==> src/rtl/exe_stage_hs.sv <==
`default_nettype none
// ============================================================================
// Module   : exe_stage_hs
// Brief    : Handshaked MIPS execute stage. Holds one instruction, evaluates
//            the ALU with signed-overflow trap, and runs an iterative
//            restoring divider (DIV/DIVU) that stalls the stage until done.
// Revision : 1.0 - initial release
// ============================================================================
module exe_stage_hs #(
  parameter int XLEN  = 32,
  parameter int EXC_W = 4
) (
  input  logic               clk,
  input  logic               rst,
  input  logic               flush,
  input  logic               id_to_exe_valid,
  output logic               exe_allowin,
  input  logic [XLEN-1:0]    id_pc,
  input  logic [XLEN-1:0]    id_src_a,
  input  logic [XLEN-1:0]    id_src_b,
  input  logic [3:0]         id_alu_op,
  input  logic               id_is_div,
  input  logic               id_div_signed,
  input  logic [4:0]         id_waddr,
  input  logic               id_rwen,
  input  logic [EXC_W-1:0]   id_exc,
  input  logic               mem_allowin,
  output logic               exe_to_mem_valid,
  output logic [XLEN-1:0]    exe_pc,
  output logic [XLEN-1:0]    exe_result,
  output logic [XLEN-1:0]    exe_hi,
  output logic [XLEN-1:0]    exe_lo,
  output logic               exe_hilo_we,
  output logic [4:0]         exe_waddr,
  output logic               exe_rwen,
  output logic [EXC_W:0]     exe_exc
);

  localparam int SHW  = $clog2(XLEN);
  localparam int CNTW = $clog2(XLEN + 1);
  localparam int MSB  = XLEN - 1;
  localparam logic [CNTW-1:0] C_CNT_ONE  = CNTW'(1);
  localparam logic [CNTW-1:0] C_CNT_INIT = CNTW'(XLEN);

  typedef enum logic [1:0] {
    S_IDLE = 2'd0,
    S_BUSY = 2'd1,
    S_DONE = 2'd2
  } state_t;

  // Held instruction
  logic              r_valid;
  logic [XLEN-1:0]   r_pc;
  logic [XLEN-1:0]   r_a;
  logic [XLEN-1:0]   r_b;
  logic [3:0]        r_op;
  logic              r_is_div;
  logic [4:0]        r_waddr;
  logic              r_rwen;
  logic [EXC_W-1:0]  r_exc;

  // Divider state
  state_t            r_state;
  state_t            w_state_nxt;
  logic [CNTW-1:0]   r_cnt;
  logic [XLEN-1:0]   r_quo;
  logic [XLEN-1:0]   r_rem;
  logic [XLEN-1:0]   r_dvsr;
  logic              r_neg_q;
  logic              r_neg_r;
  logic              r_dbz;

  logic              w_ready_go;
  logic              w_accept;
  logic              w_div_start;
  logic              w_handoff;
  logic [XLEN-1:0]   w_a_mag;
  logic [XLEN-1:0]   w_b_mag;
  logic [XLEN:0]     w_shifted;
  logic [XLEN:0]     w_trial;
  logic [XLEN-1:0]   w_alu;
  logic [XLEN-1:0]   w_sum;
  logic [XLEN-1:0]   w_diff;
  logic              w_ovf;
  logic [SHW-1:0]    w_shamt;

  // ---------------------------------------------------------------- handshake
  // A divide only blocks while it is actually iterating; one with an upstream
  // exception never starts the divider and passes straight through.
  assign w_ready_go       = ~r_is_div | (r_state == S_DONE) | (|r_exc);
  assign exe_allowin      = ~r_valid | (w_ready_go & mem_allowin);
  assign exe_to_mem_valid = r_valid & w_ready_go & ~flush;
  assign w_accept         = id_to_exe_valid & exe_allowin & ~flush;
  assign w_div_start      = w_accept & id_is_div & ~(|id_exc);
  assign w_handoff        = exe_to_mem_valid & mem_allowin;

  // Payload capture; frozen while the stage cannot accept
  always_ff @(posedge clk) begin
    if (rst) begin
      r_valid  <= 1'b0;
      r_pc     <= '0;
      r_a      <= '0;
      r_b      <= '0;
      r_op     <= '0;
      r_is_div <= 1'b0;
      r_waddr  <= '0;
      r_rwen   <= 1'b0;
      r_exc    <= '0;
    end else if (flush) begin
      r_valid  <= 1'b0;
    end else if (w_accept) begin
      r_valid  <= 1'b1;
      r_pc     <= id_pc;
      r_a      <= id_src_a;
      r_b      <= id_src_b;
      r_op     <= id_alu_op;
      r_is_div <= id_is_div;
      r_waddr  <= id_waddr;
      r_rwen   <= id_rwen;
      r_exc    <= id_exc;
    end else if (exe_allowin) begin
      r_valid  <= 1'b0;
    end
  end

  // ---------------------------------------------------------------- divider FSM
  // Divider state register
  always_ff @(posedge clk) begin
    if (rst) begin
      r_state <= S_IDLE;
    end else begin
      r_state <= w_state_nxt;
    end
  end

  // Next-state: flush wins, then a fresh divide (possibly in the handoff cycle)
  always_comb begin
    w_state_nxt = r_state;
    if (flush) begin
      w_state_nxt = S_IDLE;
    end else if (w_div_start) begin
      w_state_nxt = S_BUSY;
    end else begin
      case (r_state)
        S_BUSY:  if (r_cnt == C_CNT_ONE) w_state_nxt = S_DONE;
        S_DONE:  if (w_handoff)          w_state_nxt = S_IDLE;
        default: w_state_nxt = r_state;
      endcase
    end
  end

  // Operands are reduced to magnitudes; signs are restored after iterating
  assign w_a_mag   = (id_div_signed & id_src_a[MSB]) ? -id_src_a : id_src_a;
  assign w_b_mag   = (id_div_signed & id_src_b[MSB]) ? -id_src_b : id_src_b;
  assign w_shifted = {r_rem, r_quo[MSB]};
  assign w_trial   = w_shifted - {1'b0, r_dvsr};

  // Restoring shift-subtract: one quotient bit per cycle while busy
  always_ff @(posedge clk) begin
    if (rst) begin
      r_cnt   <= '0;
      r_quo   <= '0;
      r_rem   <= '0;
      r_dvsr  <= '0;
      r_neg_q <= 1'b0;
      r_neg_r <= 1'b0;
      r_dbz   <= 1'b0;
    end else if (flush) begin
      r_cnt   <= '0;
    end else if (w_div_start) begin
      r_cnt   <= C_CNT_INIT;
      r_quo   <= w_a_mag;
      r_rem   <= '0;
      r_dvsr  <= w_b_mag;
      r_neg_q <= id_div_signed & (id_src_a[MSB] ^ id_src_b[MSB]);
      r_neg_r <= id_div_signed & id_src_a[MSB];
      r_dbz   <= (id_src_b == '0);
    end else if (r_state == S_BUSY) begin
      r_cnt <= r_cnt - C_CNT_ONE;
      if (!w_trial[XLEN]) begin
        r_rem <= w_trial[XLEN-1:0];
        r_quo <= {r_quo[XLEN-2:0], 1'b1};
      end else begin
        r_rem <= w_shifted[XLEN-1:0];
        r_quo <= {r_quo[XLEN-2:0], 1'b0};
      end
    end
  end

  // Divide by zero bypasses the sign fix-up: all-ones quotient, dividend as rest
  assign exe_lo = r_dbz ? '1  : (r_neg_q ? -r_quo : r_quo);
  assign exe_hi = r_dbz ? r_a : (r_neg_r ? -r_rem : r_rem);

  // ---------------------------------------------------------------- ALU
  assign w_shamt = r_a[SHW-1:0];
  assign w_sum   = r_a + r_b;
  assign w_diff  = r_a - r_b;

  // ALU result select; unused opcodes give zero
  always_comb begin
    w_alu = '0;
    case (r_op)
      4'd0:  w_alu = r_a & r_b;
      4'd1:  w_alu = r_a | r_b;
      4'd2:  w_alu = w_sum;
      4'd3:  w_alu = w_sum;
      4'd4:  w_alu = w_diff;
      4'd5:  w_alu = w_diff;
      4'd6:  w_alu = {{(XLEN-1){1'b0}}, ($signed(r_a) < $signed(r_b))};
      4'd7:  w_alu = {{(XLEN-1){1'b0}}, (r_a < r_b)};
      4'd8:  w_alu = r_a ^ r_b;
      4'd9:  w_alu = ~(r_a | r_b);
      4'd10: w_alu = r_b << w_shamt;
      4'd11: w_alu = r_b >> w_shamt;
      4'd12: w_alu = $signed(r_b) >>> w_shamt;
      4'd13: w_alu = r_b << 16;
      default: w_alu = '0;
    endcase
  end

  // Signed overflow: operands agree in sign (add) or differ (sub) and the
  // result sign departs from operand A
  assign w_ovf = ((r_op == 4'd2) & (r_a[MSB] == r_b[MSB]) & (w_sum[MSB]  != r_a[MSB]))
               | ((r_op == 4'd4) & (r_a[MSB] != r_b[MSB]) & (w_diff[MSB] != r_a[MSB]));

  assign exe_result  = w_alu;
  assign exe_pc      = r_pc;
  assign exe_waddr   = r_waddr;
  assign exe_exc     = {r_exc, w_ovf};
  assign exe_rwen    = r_rwen & ~(|exe_exc);
  assign exe_hilo_we = r_is_div & ~(|exe_exc);

endmodule
`default_nettype wire

==> config.mk <==
export PLATFORM = asap7
export DESIGN_NAME = exe_stage_hs
export DESIGN_NICKNAME = d
export VERILOG_FILES = /design/src/rtl/exe_stage_hs.sv
export SDC_FILE = /design/constraint.sdc
export NUM_CORES = 1
export LEC_CHECK = 0
export ABC_AREA = 1
export BUFFER_PORTS_ARGS = -buffer_cell BUFx2_ASAP7_75t_R
export CAP_MARGIN = 5
export CORE_UTILIZATION = 40
export CORNER = BC
export DETAILED_ROUTE_END_ITERATION = 8
export GPL_TIMING_DRIVEN = 0
export HOLD_SLACK_MARGIN = 15.0
export MAX_ROUTING_LAYER = M5
export PLACE_DENSITY = 0.66
export SLEW_MARGIN = 20
export SYNTH_ARGS = -nofsm -noshare
export SYNTH_HDL_FRONTEND = slang
export SYNTH_SLANG_ARGS = --single-unit
==> constraint.sdc <==
# times in ps, capacitances in fF
create_clock -name clk -period 585 [get_ports clk]
set_input_delay 87.75 -clock clk [delete_from_list [all_inputs] [get_ports clk]]
set_output_delay 87.75 -clock clk [all_outputs]
set_load 1 [all_outputs]
==> impl_metrics.toml, run 1 <==
[min_path]
hold_depth = 2
hp-start = "id_pc[8]"
worstHoldEndpoint = "exe_pc[8]$_SDFFE_PP0P_"
min_path_type = "input port to register"

[final_layout]
area_delta_synth_final_pct = 7.94
drive_gt1_share_pct = 31.2
finish.utilization_pct = 43.5
finalNetCount = 4291
nFillCells = 5687
antenna_cells = 0

[pwr]
ir_drop_mv = 2.55
p_leak_nw = 320
p_total_mw = 2.02
powerDensity_nw_per_um2 = 4490

[sta]
final_hold_viol_count = 0
slew_headroom_pct = 69.2
rsz0062_at_grt = "false"
worst_pin_slew_ps = 98.4
setup_ws_ps = 40.1
drv_slew = 0
setup_tns_ps = 0
finalCriticalPeriod_ps = 545
period_share_pct = 93.2
max_freq_mhz = 1840
final.setup_skew_ps = 9.83
setup_violations = 0

[clock_network]
postCtsSetupRepairBufs = 0
insertion_delay_ps = 69
postCtsHoldBufs = 0
cts_resized = 0
cts_num_sinks = 219
clk_pin_slew_ps = 14
cts_tree = "built"
h-tree-depth = 1
cts-buffers-inserted = 14
clk_path_buf_depth = 3
cts_root_buf = "BUFx8"

[global_route]
grt_use_total_pct = 19.1
grt_pass1_wl_um = 20800
grt_max_degree = 24
overflow = 0
grt_pass1_vias = 31800

[placed_design]
io_buffers = 256
pre_cts_ws_ps = 120
dp_hpwl_um = 12600
gp_congestion = 0.809

[floorplan]
die_h_um = 34.3
die_w_um = 34.3
fp.coreArea_um2 = 1040
num_rows = 119
initial_core_util_pct = 40.3
io_pins = 259
dieArea_um2 = 1180

[logic_synthesis]
yosys_most_used_dff = "DFFHQNx1"
ys_ff_latch = 219
yosysWarningCount = 1
syn_area_um2 = 417
synth_commonest_cells = "NAND2x1, NOR2x1, INVx1, AOI21x1, AO21x1"
avgSynthCellArea_um2 = 0.107
synthTopCellsByArea = "DFFHQNx1, AOI21x1, NAND2x1, NOR2x1, OAI21x1"
syn_nets = 4019
synth_top_area_cell = "DFFHQNx1"
async_reset_ff_share_pct = 0
syn_inst = 3899
yosysUniqueCellTypes = 43
seq_area_frac_synth_pct = 15.3
synth_top_area_share_pct = 15.3

[job]
maxCapViolCount = 0

[route]
drtPass1Iterations = 6
via_per_inst = 8.37
wl_per_cell_um = 3.36
drtIter0Drc = 556
wl_um = 15000
via_count = 37500
drc = 0
postRouteAntennaNets = 0

[setup_path]
r2r_cells = 15
path_max_fanout = 11
r2r_end = "r_rem[1]$_SDFFE_PP0P_"
cp.arrival_ps = 457
path_class = "register to output port"
cp.required_ps = 497
r2r_setup_slack_ps = 262
cp-end-kind = "output port"
critPathLaunchType = "register"
critical_path.reg2reg.startpoint = "r_quo[31]$_SDFFE_PP0P_"

[status]
status = "completed"
-- metal layers --
layer	vias up	global-route usage (%)	routed length (µm)	share of wire, %
M1	13400	-	-	-
M2	20300	33.5	5070	34
M3	3372	29.5	7060	47
M4	424	5.65	2430	16
M5	0	2.62	486	3.2
M6	0	-	0	0
M7	-	-	0	0
-- state kept, by name, indices dropped and copies added, names as in the netlist, 2 cells and up --
| register | cells |
|---|---|
| exe_pc | 32 |
| r_a | 32 |
| r_b | 32 |
| r_dvsr | 32 |
| r_quo | 32 |
| r_rem | 32 |
| r_cnt | 6 |
| exe_waddr | 5 |
| r_exc | 4 |
| r_op | 4 |
| r_state | 2 |
-- metrics by stage --
stage | hold slack (ps) | std cells | area, µm²
finish | 35.2 | 4475 | 450
global route | 31.5 | 4475 | 450
CTS | 33.6 | 4475 | 450
detailed placement | 51.4 | 4453 | 445
global placement | 51.0 | 4453 | 445
floorplan | 43.1 | 3899 | 417
-- critical path, stage by stage (launching register included) --
cell and delay, ps:
DFFHQNx1 37, BUFx2 25, INVx1 22, BUFx2 32, BUFx2 37, FAx1 43, INVx1 13, NAND2x1 17
AOI21x1 17, NAND2x1 20, AO21x1 21, INVx1 12, OAI21x1 12, AND2x2 19, OAI21x1 13, NAND3x1 22
BUFx2 18
-- cells in the final DEF, fill, tap and decap left out, types with 150 or more instances in the layout --
| cell type | synthesis | final |
|---|---|---|
| AND2x2 | 193 | 193 |
| AO21x1 | 358 | 358 |
| AOI21x1 | 378 | 378 |
| BUFx2 | 190 | 447 |
| DFFHQNx1 | 219 | 219 |
| INVx1 | 398 | 398 |
| NAND2x1 | 479 | 479 |
| NOR2x1 | 479 | 479 |
| OA21x2 | 281 | 281 |
| OAI21x1 | 273 | 273 |
| XOR2x2 | 150 | 150 |
-- logic make-up (layout without fill, tap and decap cells) --
logic type / count (synthesis) / in the layout / synth area share [%]
fa+ha+maj: 9 / 9 / 0.335
simple gates: 1446 / 1446 / 32.3
compound gates: 1384 / 1384 / 35.7
flops: 219 / 219 / 15.3
xor+xnor: 205 / 205 / 7.89
buf+inv: 636 / 914 / 8.52
-- worst max path at each step --
stage / startpoint / depth (start not counted) / endpoint / slack [ps]
global route: r_a[1]$_SDFFE_PP0P_ / 16 / exe_result[0] / 29
detailed placement: r_a[1]$_SDFFE_PP0P_ / 16 / exe_result[0] / 120
floorplan: r_a[1]$_SDFFE_PP0P_ / 15 / exe_result[10] / 206
CTS: r_a[1]$_SDFFE_PP0P_ / 16 / exe_result[0] / 47
global placement: r_a[1]$_SDFFE_PP0P_ / 16 / exe_result[0] / 121
finish: r_a[1]$_SDFFE_PP0P_ / 16 / exe_result[0] / 40
-- area by class of cell --
class	instances	area (µm²)	share of cell area [%]
buffer	226	17.5	3.87
sequential	219	63.9	14.2
multi-input combinational	3044	318	70.6
clock buffer	18	4.91	1.09
tap	298	8.69	1.93
timing repair buffer	256	18.7	4.14
inverter	410	18.1	4.02
clock inverter	4	0.889	0.197
-- where the power goes --
| group | switching (mW) | internal (mW) | leakage [nW] |
|---|---|---|---|
| registers | 0.0207 | 0.590 | 35.8 |
| clock network | 0.230 | 0.243 | 5.30 |
| logic | 0.573 | 0.364 | 279 |
Note: power is estimated with default switching activity, not from simulation.
==> inputs of run 2 (changes only) <==
Settings changed: CORE_ASPECT_RATIO set to 0.8, CORE_UTILIZATION 40 to 25, PLACE_DENSITY 0.66 to 0.49.
==> run 2 against run 1 <==
  * Critical path depth up 1
  * Global-route usage down 4.9 points
  * Combinational power up 2%
  * Final cell count up 0.94%
  * Clock skew down 4.4 ps
  * Power up 9.0%
  * Sequential cell count unchanged
  * Routed wire length up 16%
  * Sequential share of layout area down 0.11 points
==> impl_metrics.toml, run 2 (synthesis results as in run 1) <==
[setup_path]
critPathBufInv = 7
cp.arrival_ps = 461
path_class = "register to output port"
critical_path.top_delay_family = "buffers and inverters"
path_max_fanout = 11
path_cells = "BUFx2, INVx1, BUFx2, BUFx2, FAx1, INVx1, NAND2x1, AOI21x1, NAND2x1, AO21x1, INVx1, OAI21x1, AND2x2, AOI21x1, NAND2x1, NAND2x1, BUFx2"
critPathLaunchType = "register"
cp.required_ps = 497
crit_path_max_incr_delay_ps = 47
cp-end-kind = "output port"
cpMaxStageDelayCell = "FAx1"

[placed_design]
dpl-instance-area_um2 = 446
dp_hpwl_um = 14900
gp_congestion = 0.756
io_buffers = 256

[clock_network]
clk_pin_slew_ps = 19
cts_num_sinks = 219
insertion_delay_ps = 58
cts_resized = 0
cts_root_buf = "BUFx16f"
clk_path_buf_depth = 3
cts_tree = "built"
postCtsSetupRepairBufs = 0
postCtsHoldBufs = 0
cts-buffers-inserted = 15
h-tree-depth = 1

[sta]
setup_tns_ps = 0
final.setup_skew_ps = 5.41
final_hold_viol_count = 0
setup_violations = 0
drv_slew = 0
worst_pin_slew_ps = 97.7
slew_headroom_pct = 69.5
max_freq_mhz = 1820
period_share_pct = 93.9
rsz0062_at_grt = "false"
finalCriticalPeriod_ps = 549

[route]
wl_um = 17400
wl_per_cell_um = 3.85
via_per_inst = 8.30
drtIter0Drc = 689
via_count = 37500
drtPass1Iterations = 4
postRouteAntennaNets = 0
drc = 0

[global_route]
grt_pass1_wl_um = 23100
overflow = 0
grt_pass1_vias = 31000
grt_use_total_pct = 14.1
grt_max_degree = 22

[final_layout]
area_delta_synth_final_pct = 8.78
nFillCells = 8143
antenna_cells = 0
fin_area_um2 = 454
finalNetCount = 4292
drive_gt1_share_pct = 31.3
final_cell_mix = "NAND2x1, NOR2x1, BUFx2"

[floorplan]
initial_core_util_pct = 25.1
num_rows = 135
die_w_um = 47.7
die_h_um = 38.5
dieArea_um2 = 1840
fp.coreArea_um2 = 1660
io_pins = 259

[status]
status = "completed"

[job]
maxCapViolCount = 0

[pwr]
p_leak_nw = 323
powerDensity_nw_per_um2 = 4850
ir_drop_mv = 2.87

[min_path]
min_path_type = "input port to register"
[run 2: cell types whose count changed in the layout (fill, tap and decap cells not counted), sizes merged]
cell     change
BUF          +5
CKINVDC      -2
INV          -1
[run 2: per-layer routing]
layer  track usage (%)  wire [µm]  vias to the layer above
M7                   -          0                        -
M3                20.1       7560                     2615
M1                   -          -                    13400
M6                   -          0                        0
M2                27.6       7380                    21200
M4                3.48       1950                      223
M5                1.73        490                        0
[run 2: where the power goes]
group / switching, mW / total, mW / leakage (nW) / internal, mW
combinational: 0.591 / 0.956 / 279 / 0.364
clock: 0.228 / 0.637 / 8.28 / 0.409
sequential: 0.0206 / 0.610 / 35.8 / 0.590
[run 2: layout make-up]
| cell class | instances | area [µm²] | area share, % |
|---|---|---|---|
| flip-flops and latches | 219 | 63.9 | 14.1 |
| clock buffers | 23 | 8.05 | 1.77 |
| repair buffers | 256 | 18.7 | 4.11 |
| inverters | 410 | 18.1 | 3.99 |
| well taps | 338 | 9.86 | 2.17 |
| clock inverters | 1 | 0.0729 | 0.0161 |
| multi-input cells | 3044 | 318 | 70.0 |
| plain buffers | 226 | 17.5 | 3.84 |
[run 2: worst register-to-register path, stage delays in order, from the launching register on]
cell and delay (ps):
DFFHQNx1 34, BUFx2 26, NAND2x1 25, INVx1 13
FAx1 30, INVx1 13, NOR2x1 11, OAI21x1 13
OAI21x1 21, AOI21x1 22, OAI21x1 18, XOR2x2 33
BUFx4f 24, NOR2x1 22, OAI21x1 9, AOI21x1 10
[run 2: path summary, 6_finish.rpt]
kind	cells past startpoint	slack, ps	from	end
max	17	36	r_a[1]$_SDFFE_PP0P_	exe_result[24]
min reg2reg	2	49	r_a[13]$_SDFFE_PP0P_	r_a[13]$_SDFFE_PP0P_
min	2	42	id_pc[9]	exe_pc[9]$_SDFFE_PP0P_
max reg2reg	15	251	r_quo[31]$_SDFFE_PP0P_	r_rem[9]$_SDFFE_PP0P_
[run 2: through the flow]
step	instances	util [%]	setup slack, ps	total power, mW	hold WS (ps)
4_1_cts	4517	27.3	50.8	2.20	38.3
2_1_floorplan	3899	-	206	1.36	43.1
6_report	4517	27.3	35.8	2.20	41.5
3_3_place_gp	4493	26.8	113	1.57	48.8
5_1_grt	4517	27.3	33.4	2.25	38.1
3_5_place_dp	4493	26.8	115	1.57	48.8
==> inputs of run 3 (changes only) <==
Settings changed: GPL_TIMING_DRIVEN 0 to not set.
==> run 3 against run 2 <==
  * First-iteration DRC count up 12%
  * Critical path type unchanged
  * Largest cell class unchanged
  * Final area down 2.8%
  * Register-to-register slack worse by 65 ps
==> impl_metrics.toml, run 3 (synthesis results as in run 1) <==
[status]
status = "completed"

[setup_path]
critical_path.reg2reg.startpoint = "r_quo[31]$_SDFFE_PP0P_"
r2r_setup_slack_ps = 187
path_max_fanout = 17
path_class = "register to output port"
cp-end-kind = "output port"
critPathLaunchType = "register"
r2r_cells = 13
cp.arrival_ps = 455
r2r_end = "r_rem[9]$_SDFFE_PP0P_"
cp.required_ps = 497

[pwr]
powerDensity_nw_per_um2 = 5000
comb_power_share_pct = 40.6
ir_drop_mv = 2.65
p_seq_share_pct = 28.8
switching_share_pct = 38.1
clockPowerShare_pct = 30.6
intPower_mw = 1.37
switchingPower_uw = 840
p_leak_nw = 310

[placed_design]
post-place-cells = 4302
dp_hpwl_um = 13100
io_buffers = 258
gp_congestion = 0.752

[clock_network]
cts_root_buf = "BUFx16f"
h-tree-depth = 1
cts_resized = 0
clk_path_buf_depth = 3
insertion_delay_ps = 61
postCtsSetupRepairBufs = 0
cts_tree = "built"
cts-buffers-inserted = 16
clk_pin_slew_ps = 17
cts_num_sinks = 219
postCtsHoldBufs = 0

[global_route]
grt_use_total_pct = 13.0
grt_max_degree = 111
grt_pass1_vias = 29800
grt_pass1_wl_um = 21600
overflow = 0

[route]
routedLengthm2_um = 6680
via_per_inst = 8.23
drc = 0
wl_m4_um = 1770
via_count = 35600
wl_m3_um = 6890
drtIter0Drc = 770
postRouteAntennaNets = 0
drtPass1Iterations = 6
wl_um = 15900
wl_per_cell_um = 3.68

[sta]
max_freq_mhz = 1840
finalCriticalPeriod_ps = 543
rsz0062_at_grt = "false"
setup_tns_ps = 0
period_share_pct = 92.8
final.setup_skew_ps = 7.12
drv_slew = 0
final_hold_viol_count = 0
worst_pin_slew_ps = 239
slew_headroom_pct = 25.4
setup_violations = 0

[floorplan]
num_rows = 135
initial_core_util_pct = 25.1
die_h_um = 38.5
fp.coreArea_um2 = 1660
die_w_um = 47.7
dieArea_um2 = 1840
io_pins = 259

[final_layout]
final_cell_mix = "NOR2x1, NAND2x1, INVx1"
multi_input_area_um2 = 318
drive_gt1_share_pct = 28.3
seqCellArea_um2 = 63.9
layout_commonest_cell = "NOR2x1"
antenna_cells = 0
area_delta_synth_final_pct = 5.75
finalNetCount = 4103
nFillCells = 7732
fin_cells = 4331

[min_path]
hp-start = "id_pc[0]"
min_path_type = "input port to register"
worstHoldEndpoint = "exe_pc[0]$_SDFFE_PP0P_"
hold_depth = 2

[job]
maxCapViolCount = 0
## run 3: cell types whose count changed in the layout (fill, tap and decap cells not counted), sizes merged
cell and change:
BUF -191, INV +5
## run 3: metal layers
metal	vias to the layer above	track usage, %	part of all wire [%]
M3	2445	18.2	43
M7	-	-	0
M5	0	2.03	3.7
M2	19900	25.3	42
M1	13000	-	-
M6	0	-	0
M4	271	3.16	11
## run 3: metrics by stage
| step | utilization [%] | setup slack [ps] | total power [mW] | hold WS, ps | area (µm²) |
|---|---|---|---|---|---|
| global placement | 26.0 | 123 | 1.54 | 51.5 | 432 |
| CTS | 26.5 | 56.1 | 2.21 | 36.2 | 441 |
| detailed placement | 26.0 | 122 | 1.54 | 51.8 | 432 |
| global route | 26.5 | 35.2 | 2.26 | 33.5 | 441 |
| finish | 26.5 | 42.0 | 2.21 | 38.4 | 441 |
| floorplan | - | 206 | 1.36 | 43.1 | 417 |
## run 3: cell type report
type,count,area share (%)
Inverter,410,4.12
Multi-Input combinational cell,3044,72.0
Clock buffer,22,1.85
Timing Repair Buffer,292,5.11
Sequential cell,219,14.5
Tap cell,338,2.23
Clock inverter,6,0.145
## run 3: how the worst max path moves through the flow
stage | end | from
after floorplan | exe_result[10] | r_a[1]$_SDFFE_PP0P_
after global placement | exe_result[31] | r_op[1]$_SDFFE_PP0P_
after detailed placement | exe_result[31] | r_op[1]$_SDFFE_PP0P_
after CTS | exe_result[31] | r_op[1]$_SDFFE_PP0P_
after global routing | exe_result[31] | r_op[1]$_SDFFE_PP0P_
final | exe_result[31] | r_op[1]$_SDFFE_PP0P_
## run 3: power groups by stage
stage / combinational (mW) / clock, mW / sequential, mW
finish: 0.897 / 0.676 / 0.635
global route: 0.926 / 0.703 / 0.635
CTS: 0.887 / 0.683 / 0.635
detailed placement: 0.886 / 0 / 0.652
global placement: 0.887 / 0 / 0.652
floorplan: 0.736 / 0 / 0.623
## run 3: worst max-delay path, stage by stage, from the launching register on
cell and delay, ps:
DFFHQNx1 46, INVx1 26, NOR2x1 32, NAND2x1 64, INVx1 85, AO32x1 51, NOR3x1 9, AND2x2 16
NAND3x1 10, AOI21x1 13, OAI21x1 12, BUFx2 16
